### src/rtl/clock_pkg.sv
// Shared encodings and BCD limits for the time-of-day sequencer.
package clock_pkg;

    localparam logic [1:0] MODE_RUN      = 2'd0;
    localparam logic [1:0] MODE_SET_HOUR = 2'd1;
    localparam logic [1:0] MODE_SET_MIN  = 2'd2;

    localparam int SEC_MAX = 59;
    localparam logic [3:0] SEC_MAX_D1 = 4'(SEC_MAX / 10);
    localparam logic [3:0] SEC_MAX_D0 = 4'(SEC_MAX % 10);
    localparam logic [3:0] MIN_MAX_D1 = 4'd5;
    localparam logic [3:0] MIN_MAX_D0 = 4'd9;

    function automatic logic [1:0] next_mode(input logic [1:0] m);
        logic [1:0] n;
        n = MODE_RUN;
        unique case (m)
            MODE_RUN:      n = MODE_SET_HOUR;
            MODE_SET_HOUR: n = MODE_SET_MIN;
            default:       n = MODE_RUN;
        endcase
        return n;
    endfunction

endpackage

### src/rtl/clock_ctrl_btn_repeat.sv
// Increment-button edge detector with hold-to-repeat timer.
module btn_repeat
    import clock_pkg::*;
#(
    parameter int HOLD_CYCLES   = 50_000_000,
    parameter int REPEAT_CYCLES = 10_000_000
) (
    input  logic ck,
    input  logic rst_n,
    input  logic en,
    input  logic clr,
    input  logic btn,
    output logic step
);

    localparam int CW = $clog2(HOLD_CYCLES + 1);
    localparam logic [CW-1:0] FIRE   = CW'(HOLD_CYCLES);
    localparam logic [CW-1:0] RELOAD = CW'(HOLD_CYCLES - REPEAT_CYCLES + 1);

    logic          prev;
    logic [CW-1:0] cnt;
    logic          rise;
    logic          fire;

    // cnt==0 means disarmed: a held button only repeats after a fresh edge
    assign rise = btn & ~prev;
    assign fire = btn & prev & (cnt == FIRE);
    assign step = en & ~clr & (rise | fire);

    always_ff @(posedge ck or negedge rst_n) begin
        if (!rst_n) begin
            prev <= 1'b0;
            cnt  <= '0;
        end else begin
            prev <= btn;
            if (!en || clr || !btn) begin
                cnt <= '0;
            end else if (rise) begin
                cnt <= CW'(1);
            end else if (fire) begin
                cnt <= RELOAD;
            end else if (cnt != '0) begin
                cnt <= cnt + CW'(1);
            end
        end
    end

endmodule

### src/rtl/clock_ctrl.sv
// Time-of-day sequencer: 1 Hz prescaler, seconds counter, set-time FSM,
// and minute/hour increment pulses for the external counters.
module clock_ctrl
    import clock_pkg::*;
#(
    parameter int TICK_DIV      = 100_000_000,
    parameter int HOLD_CYCLES   = 50_000_000,
    parameter int REPEAT_CYCLES = 10_000_000
) (
    input  logic       ck,
    input  logic       rst_n,
    input  logic       btn_mode,
    input  logic       btn_inc,
    input  logic [3:0] min_d1,
    input  logic [3:0] min_d0,
    output logic       up60,
    output logic       up24,
    output logic [3:0] sec_d1,
    output logic [3:0] sec_d0,
    output logic [1:0] mode,
    output logic       blink
);

    localparam int PW = $clog2(TICK_DIV);
    localparam int BW = $clog2(TICK_DIV / 4);
    localparam logic [PW-1:0] PRE_LAST   = PW'(TICK_DIV - 1);
    localparam logic [BW-1:0] BLINK_LAST = BW'(TICK_DIV / 4 - 1);

    logic [PW-1:0] presc;
    logic [BW-1:0] bcnt;
    logic          mode_prev;
    logic          mode_edge;
    logic          in_set;
    logic          tick;
    logic          sec_wrap;
    logic          step;

    assign mode_edge = btn_mode & ~mode_prev;
    assign in_set    = (mode != MODE_RUN);
    assign tick      = !in_set && (presc == PRE_LAST);
    assign sec_wrap  = (sec_d1 == SEC_MAX_D1) && (sec_d0 == SEC_MAX_D0);

    btn_repeat #(
        .HOLD_CYCLES  (HOLD_CYCLES),
        .REPEAT_CYCLES(REPEAT_CYCLES)
    ) u_inc (
        .ck   (ck),
        .rst_n(rst_n),
        .en   (in_set),
        .clr  (mode_edge),
        .btn  (btn_inc),
        .step (step)
    );

    always_ff @(posedge ck or negedge rst_n) begin
        if (!rst_n) begin
            mode      <= MODE_RUN;
            mode_prev <= 1'b0;
            presc     <= '0;
            bcnt      <= '0;
            sec_d1    <= 4'd0;
            sec_d0    <= 4'd0;
            up60      <= 1'b0;
            up24      <= 1'b0;
            blink     <= 1'b0;
        end else begin
            mode_prev <= btn_mode;
            up60      <= 1'b0;
            up24      <= 1'b0;
            // a mode edge overrides both the tick and any inc step
            if (mode_edge) begin
                mode  <= next_mode(mode);
                presc <= '0;
                bcnt  <= '0;
                blink <= (next_mode(mode) != MODE_RUN);
                if (mode == MODE_RUN) begin
                    sec_d1 <= 4'd0;
                    sec_d0 <= 4'd0;
                end
            end else if (!in_set) begin
                presc <= tick ? '0 : presc + PW'(1);
                if (tick) begin
                    if (sec_d0 == 4'd9) begin
                        sec_d0 <= 4'd0;
                        sec_d1 <= sec_wrap ? 4'd0 : sec_d1 + 4'd1;
                    end else begin
                        sec_d0 <= sec_d0 + 4'd1;
                    end
                    up60 <= sec_wrap;
                    up24 <= sec_wrap && (min_d1 == MIN_MAX_D1)
                            && (min_d0 == MIN_MAX_D0);
                end
            end else begin
                bcnt <= (bcnt == BLINK_LAST) ? '0 : bcnt + BW'(1);
                if (bcnt == BLINK_LAST) begin
                    blink <= ~blink;
                end
                up24 <= step && (mode == MODE_SET_HOUR);
                up60 <= step && (mode == MODE_SET_MIN);
            end
        end
    end

endmodule
### config.mk
export PLATFORM = asap7
export DESIGN_NAME = clock_ctrl
export DESIGN_NICKNAME = d
export VERILOG_FILES = /design/src/rtl/clock_pkg.sv /design/src/rtl/clock_ctrl_btn_repeat.sv /design/src/rtl/clock_ctrl.sv
export SDC_FILE = /design/constraint.sdc
export NUM_CORES = 1
export LEC_CHECK = 0
export ABC_AREA = 1
export BUFFER_PORTS_ARGS = -buffer_cell BUFx4_ASAP7_75t_R
export CAP_MARGIN = 15
export CORE_MARGIN = 1
export CORE_UTILIZATION = 40
export CORNER = TC
export DETAILED_ROUTE_END_ITERATION = 8
export HOLD_SLACK_MARGIN = 8.0
export PLACE_DENSITY = 0.64
export SYNTH_ARGS = -nofsm -noshare
export SYNTH_HDL_FRONTEND = slang
export SYNTH_SLANG_ARGS = --single-unit
### constraint.sdc
# times in ps, capacitances in fF
create_clock -name ck -period 550 [get_ports ck]
set_clock_uncertainty 20 [all_clocks]
set_input_delay 27.5 -clock ck [delete_from_list [all_inputs] [get_ports ck]]
set_output_delay 27.5 -clock ck [all_outputs]
set_load 1 [all_outputs]
---- After elaboration in Yosys (flattened, before gate mapping) ----
Cells that the tools add are included.
word-level totals
  word-level logic and storage cells ...... 91
  bits of input ports ..................... 12
  register bits ........................... 93
  output and inout bits ................... 13
operators by class
  reductions and logical operators ........ 22
  $add $sub $neg .......................... 5
  equal/unequal tests ..................... 11
  bitwise gates (word level) .............. 11
  multiplexer cells ....................... 31
operator list
  cell                                            count
  two-way mux 26 bit                              4
  two-way mux 27 bit                              3
  two-way mux 25 bit                              3
  two-way mux 4 bit                               10
  adder 27 x 1 -> 27 bit (second input constant)  1
  == test 27 bit (second input constant)          1
  adder 26 x 1 -> 26 bit (second input constant)  1
  == test 26 bit (second input constant)          1
  nonzero test 26 bit                             1
  adder 25 x 1 -> 25 bit (second input constant)  1
  == test 25 bit (second input constant)          1
  nonzero test 2 bit                              6
  two-way mux 1 bit                               9
  adder 4 x 1 -> 4 bit (second input constant)    2
  == test 4 x 3 -> 1 bit (second input constant)  2
  == test 4 bit (second input constant)           2
  bitwise AND 1 bit                               6
  logical AND 1 bit                               6
  NOT 1 bit                                       4
  one-hot mux 2 bit (2 select lines)              1
  AND reduction 4 bit                             1
  nonzero test 4 bit                              1
  AND reduction 3 bit                             1
  == test 2 x 1 -> 1 bit (second input constant)  1
  other kinds (9)                                 11

---- Depth between registers and ports, before layout ----
  depth after elaboration ................. 8
  mapped depth ............................ 11
  gate-level depth less buffers ........... 11

---- Modules after synthesis ----
Synthesis repeated with hierarchy kept, for this count alone.
unflattened totals
  cells, all modules ...................... 738
  area, all modules ....................... 96.432 um2
by module, submodules not included
  module      area each (um2)  seq. area each (um2)  instances  cells an instance
  clock_ctrl  67.666           25.019                1          521
  btn_repeat  28.766           10.235                1          217

---- Worst setup path after synthesis ----
OpenSTA, ideal clock, no wires.
  path type ............................... reg2reg
  start point ............................. reg mode[0]
  end point ............................... reg u_inc.cnt[8]
  clock period less this slack ............ 348.1 ps
  required time ........................... 505.0 ps
  library setup time ...................... 25.0 ps
  path buffers ............................ 1
  arrival time ............................ 303.1 ps
  stages on the path, launching flop included .. 12
  slack ................................... 201.9 ps
  cell sequence ........................... DFFASRHQNx1 > AND2x4 > INVx5 > NAND2x2 > INVx3 > NAND2x2 > NOR2x2 > INVx3 > AOI21x1 > BUFx6f > OAI21x1 > AOI21x1
on the way
  longest elaborated chain between the ends .. 5
  elaborated cells between the ends (all ways) .. 6
  classes of those cells .................. mux: 1; reduce/logical: 5
RTL lines
  item                                                                line                         text
  start, declared                                                     clock_ctrl.sv:20             output logic [1:0] mode,
  start signal, assigned                                              clock_ctrl.sv:72             mode <= next_mode(mode);
  nonzero test 2 bit (*)                                              clock_ctrl.sv:39             assign in_set = (mode != MODE_RUN);
  logical NOT 1 bit (*)                                               clock_ctrl_btn_repeat.sv:36  if (!en || clr || !btn) begin
  logical OR 1 bit (*) (2 in a row)                                   clock_ctrl_btn_repeat.sv:36
  nonzero test 4 bit (no line) or two-way mux 26 bit (tied branches)  --
  end signal, assigned                                                clock_ctrl_btn_repeat.sv:43  cnt <= cnt + CW'(1);
  end, declared                                                       clock_ctrl_btn_repeat.sv:21  logic [CW-1:0] cnt;
Mark *: on every way between the ends. The rest lies on a longest branch, timed or not.
A chain may end at the register's enable or synchronous reset.

---- Worst setup path in the final report ----
  start point ............................. reg mode[0]
  end point ............................... reg u_inc.cnt[16]
The elaborated chain is that of the path after synthesis.

==> flow_metrics.tcl <==
set metrics [dict create \
    root_buffer "BUFx4" \
    hold-path-cell-count 5 \
    clkPwrFrac_pct 30.6 \
    dr.pass1.iters 2 \
    p_sw_w 0.0001778 \
    swShare_pct 44.99 \
    die-area_um2 292.4 \
    vias 6303 \
    rsz0062_at_grt "false" \
    clock_path_buffers 2 \
    ys_warn_count 1 \
    yosysSeqAreaShare_pct 38.64 \
    maxCapViolations 0 \
    p_comb_share_pct 32.0 \
    hold_end "mode_prev" \
    synthAdderAreaFrac_pct 0 \
    portBuffers 24 \
    cp-end-kind "flip-flop" \
    rows 55 \
    cts_tree "built" \
    synth.most_common_cell "NAND2x1" \
    dpl.hpwl_mm 1.247 \
    synth_compound_area_share_pct 13.57 \
    p_leak_nw 70.84 \
    gp_congestion 0.5576 \
    peakVddDrop_uv 1316 \
    dr.first_iter.drc_count 133 \
    reg2reg_from "mode[0]" \
    reg2reg_depth 11 \
    avgSynthCellArea_um2 0.1264 \
    min_period_ps 453.1 \
    ys_top_cells_by_count "115 x NAND2x1, 111 x INVx1, 103 x NOR2x1" \
    pwr-share-seq_pct 37.4 \
    insertion_delay_ps 68 \
    path_delay_family "simple AND/OR/NAND/NOR gates" \
    yosys.area_share.simple_pct 39.11 \
    die_width_um 17.10 \
    setup_viol 0 \
    drc 0 \
    worst_hold_slack_ps 13.94 \
    start_util_pct 40.78 \
    synth.distinct_cells 31 \
    final_layout_size_suffix_gt1_share_pct 14.47 \
    async_flop_share_pct 100.0 \
    path_cells "AND2x4 -> INVx5 -> NAND2x2 -> INVx3 -> NAND2x2 -> NOR2x2 -> INVx3 -> AOI21x1 -> INVx2 -> NOR2x1 -> AND2x2" \
    ant_nets 0 \
    arrival_ps 485 \
    power_density_mw_per_mm2 3810 \
    setup_tns_ps 0 \
    critPathMaxStageDelay_ps 78 \
    cts_sinks 93 \
    dp_cells 941 \
    area_delta_synth_final_pct 13.70 \
    ys_ff_latch 93 \
    slowest_stage "DFFASRHQNx1" \
    hold_class "input port to flip-flop" \
    synth_comb_area_leader "simple AND/OR/NAND/NOR gates" \
    yosysTopAreaCell "DFFASRHQNx1" \
    worst_pin_slew_ps 203.4 \
    finalCritPeriodShare_pct 82.37 \
    cp_max_fo 16 \
    synth_xor_xnor_area_share_pct 2.110 \
    startpoint_type "flip-flop" \
    fill_cells 1194 \
    relSlewSlack_pct 36.45 \
    track_usage_pct 7.178 \
    gr-total-overflow 0 \
    crit_type "flip-flop to flip-flop" \
    synth_cells 722 \
    fin_nets 871 \
    cts_resized 0 \
    wire_per_inst_um 1.737 \
    diodes 0 \
    path_depth 11 \
    crit_required_ps 582 \
    status "finished clean" \
    hold_viol_final 0 \
    reg2reg_to "u_inc.cnt[16]" \
    grt_pass1_wl_mm 2.808 \
    synth_area_um2 91.23 \
    ios 25 \
    reg2reg_slack_ps 97 \
    numCtsBuffers 9 \
    ys.flop_type "DFFASRHQNx1" \
    max_freq_mhz 2207 \
    grt_max_degree 50 \
    die_y_um 17.10 \
    wirelength_mm 1.692 \
    core_area_um2 223.7 \
    power.internal_w 0.0002173 \
    grt_pass1_vias 5764 \
    synthTopCellsByArea "DFFASRHQNx1 39%, NAND2x1 11%, NOR2x1 9.9%, INVx1 5.3%, AND3x1 5.1%" \
    drt-vias-per-instance 6.471 \
    worst-path-buf-inv 4 \
    power.total_w 0.0003952 \
    min_from "btn_mode" \
    fin_cells 974 \
    h-tree-depth 3 \
    maxSlewViolCount 0 \
    clkTransAtPathRegs_ps 32 \
    synth_top_area_share_pct 38.64 \
]
-- tightest hold or removal path, cell delays in order --
cell   delay, ps
BUFx2         15
BUFx2         17
BUFx2         17
BUFx4         24
BUFx2         20
-- cells by family after synthesis --
family / after synthesis
AND/OR/NAND/NOR: 379
buffers and inverters: 125
AO/OA/AOI/OAI: 112
flip-flops: 93
XOR/XNOR: 12
other: 1
-- routing by layer --
layer	part of all wire (%)	wire (um)	global-route usage, %	up-vias
M1	-	-	-	2507
M2	43	721	17.65	3548
M3	50	852	14.51	215
M4	5.3	90	1.211	33
M5	1.7	28	1.580	0
M6	0	0	0	0
M7	0	0	0	-
-- how the worst max path moves through the flow --
stage	start	end	slack (ps)
floorplan	mode[0]	u_inc.cnt[8]	202
global placement	mode[0]	u_inc.cnt[16]	112
detailed placement	mode[0]	u_inc.cnt[16]	107
CTS	mode[0]	u_inc.cnt[16]	100
global route	mode[0]	u_inc.cnt[16]	76
finish	mode[0]	u_inc.cnt[16]	97
-- final cells by class --
class / count / area, um2 / area share, %
sequential: 93 / 35.25 / 33.99
clock inverter: 7 / 1.210 / 1.167
multi-input combinational: 503 / 49.98 / 48.19
timing repair buffer: 43 / 3.864 / 3.725
clock buffer: 9 / 0.9185 / 0.8856
tie: 93 / 4.068 / 3.922
inverter: 116 / 5.220 / 5.032
tap: 110 / 3.208 / 3.092
-- state kept, by name, summed over array words and instances, names as in the netlist --
| signal | count |
|---|---|
| blink | 1 |
| u_inc.prev | 1 |
| sec_d0 | 4 |
| presc | 27 |
| mode_prev | 1 |
| u_inc.cnt | 26 |
| up24 | 1 |
| up60 | 1 |
| mode | 2 |
| bcnt | 25 |
| sec_d1 | 4 |
-- cell usage in the layout, fill, tap and decap left out, types with 11 or more instances in the layout --
cell type	instances
AND2x2	35
AND3x1	53
AND4x1	17
AO21x1	26
AO32x1	12
AOI21x1	30
BUFx2	17
BUFx4	33
DFFASRHQNx1	93
INVx1	111
NAND2x1	115
NAND3x1	18
NOR2x1	103
OAI21x1	34
OR3x1	17
TIEHIx1	93
XOR2x2	11
-- repair_timing --
action,4_1_cts,5_1_grt
hold endpoints to repair,107,0
setup buffers,0,0
hold buffers,17,0
-- per-stage QoR --
stage	area, um2	worst slack (ps)	utilization (%)
final	103.7	96.95	46.36
after global routing	103.7	75.85	46.36
after CTS	103.7	100.4	46.36
after detailed placement	100.4	107.3	44.86
after global placement	100.4	112.4	44.86
after floorplan	95.25	201.9	-
-- power groups by stage --
stage	clock network, W	registers, W	logic [W]
CTS	0.000125	0.000148	0.000128
finish	0.000121	0.000148	0.000126
global placement	0	0.000152	0.000124
detailed placement	0	0.000152	0.000125
floorplan	0	0.000151	0.0000988
global route	0.000129	0.000149	0.000134
No activity file was read; power rests on OpenSTA's default activity.
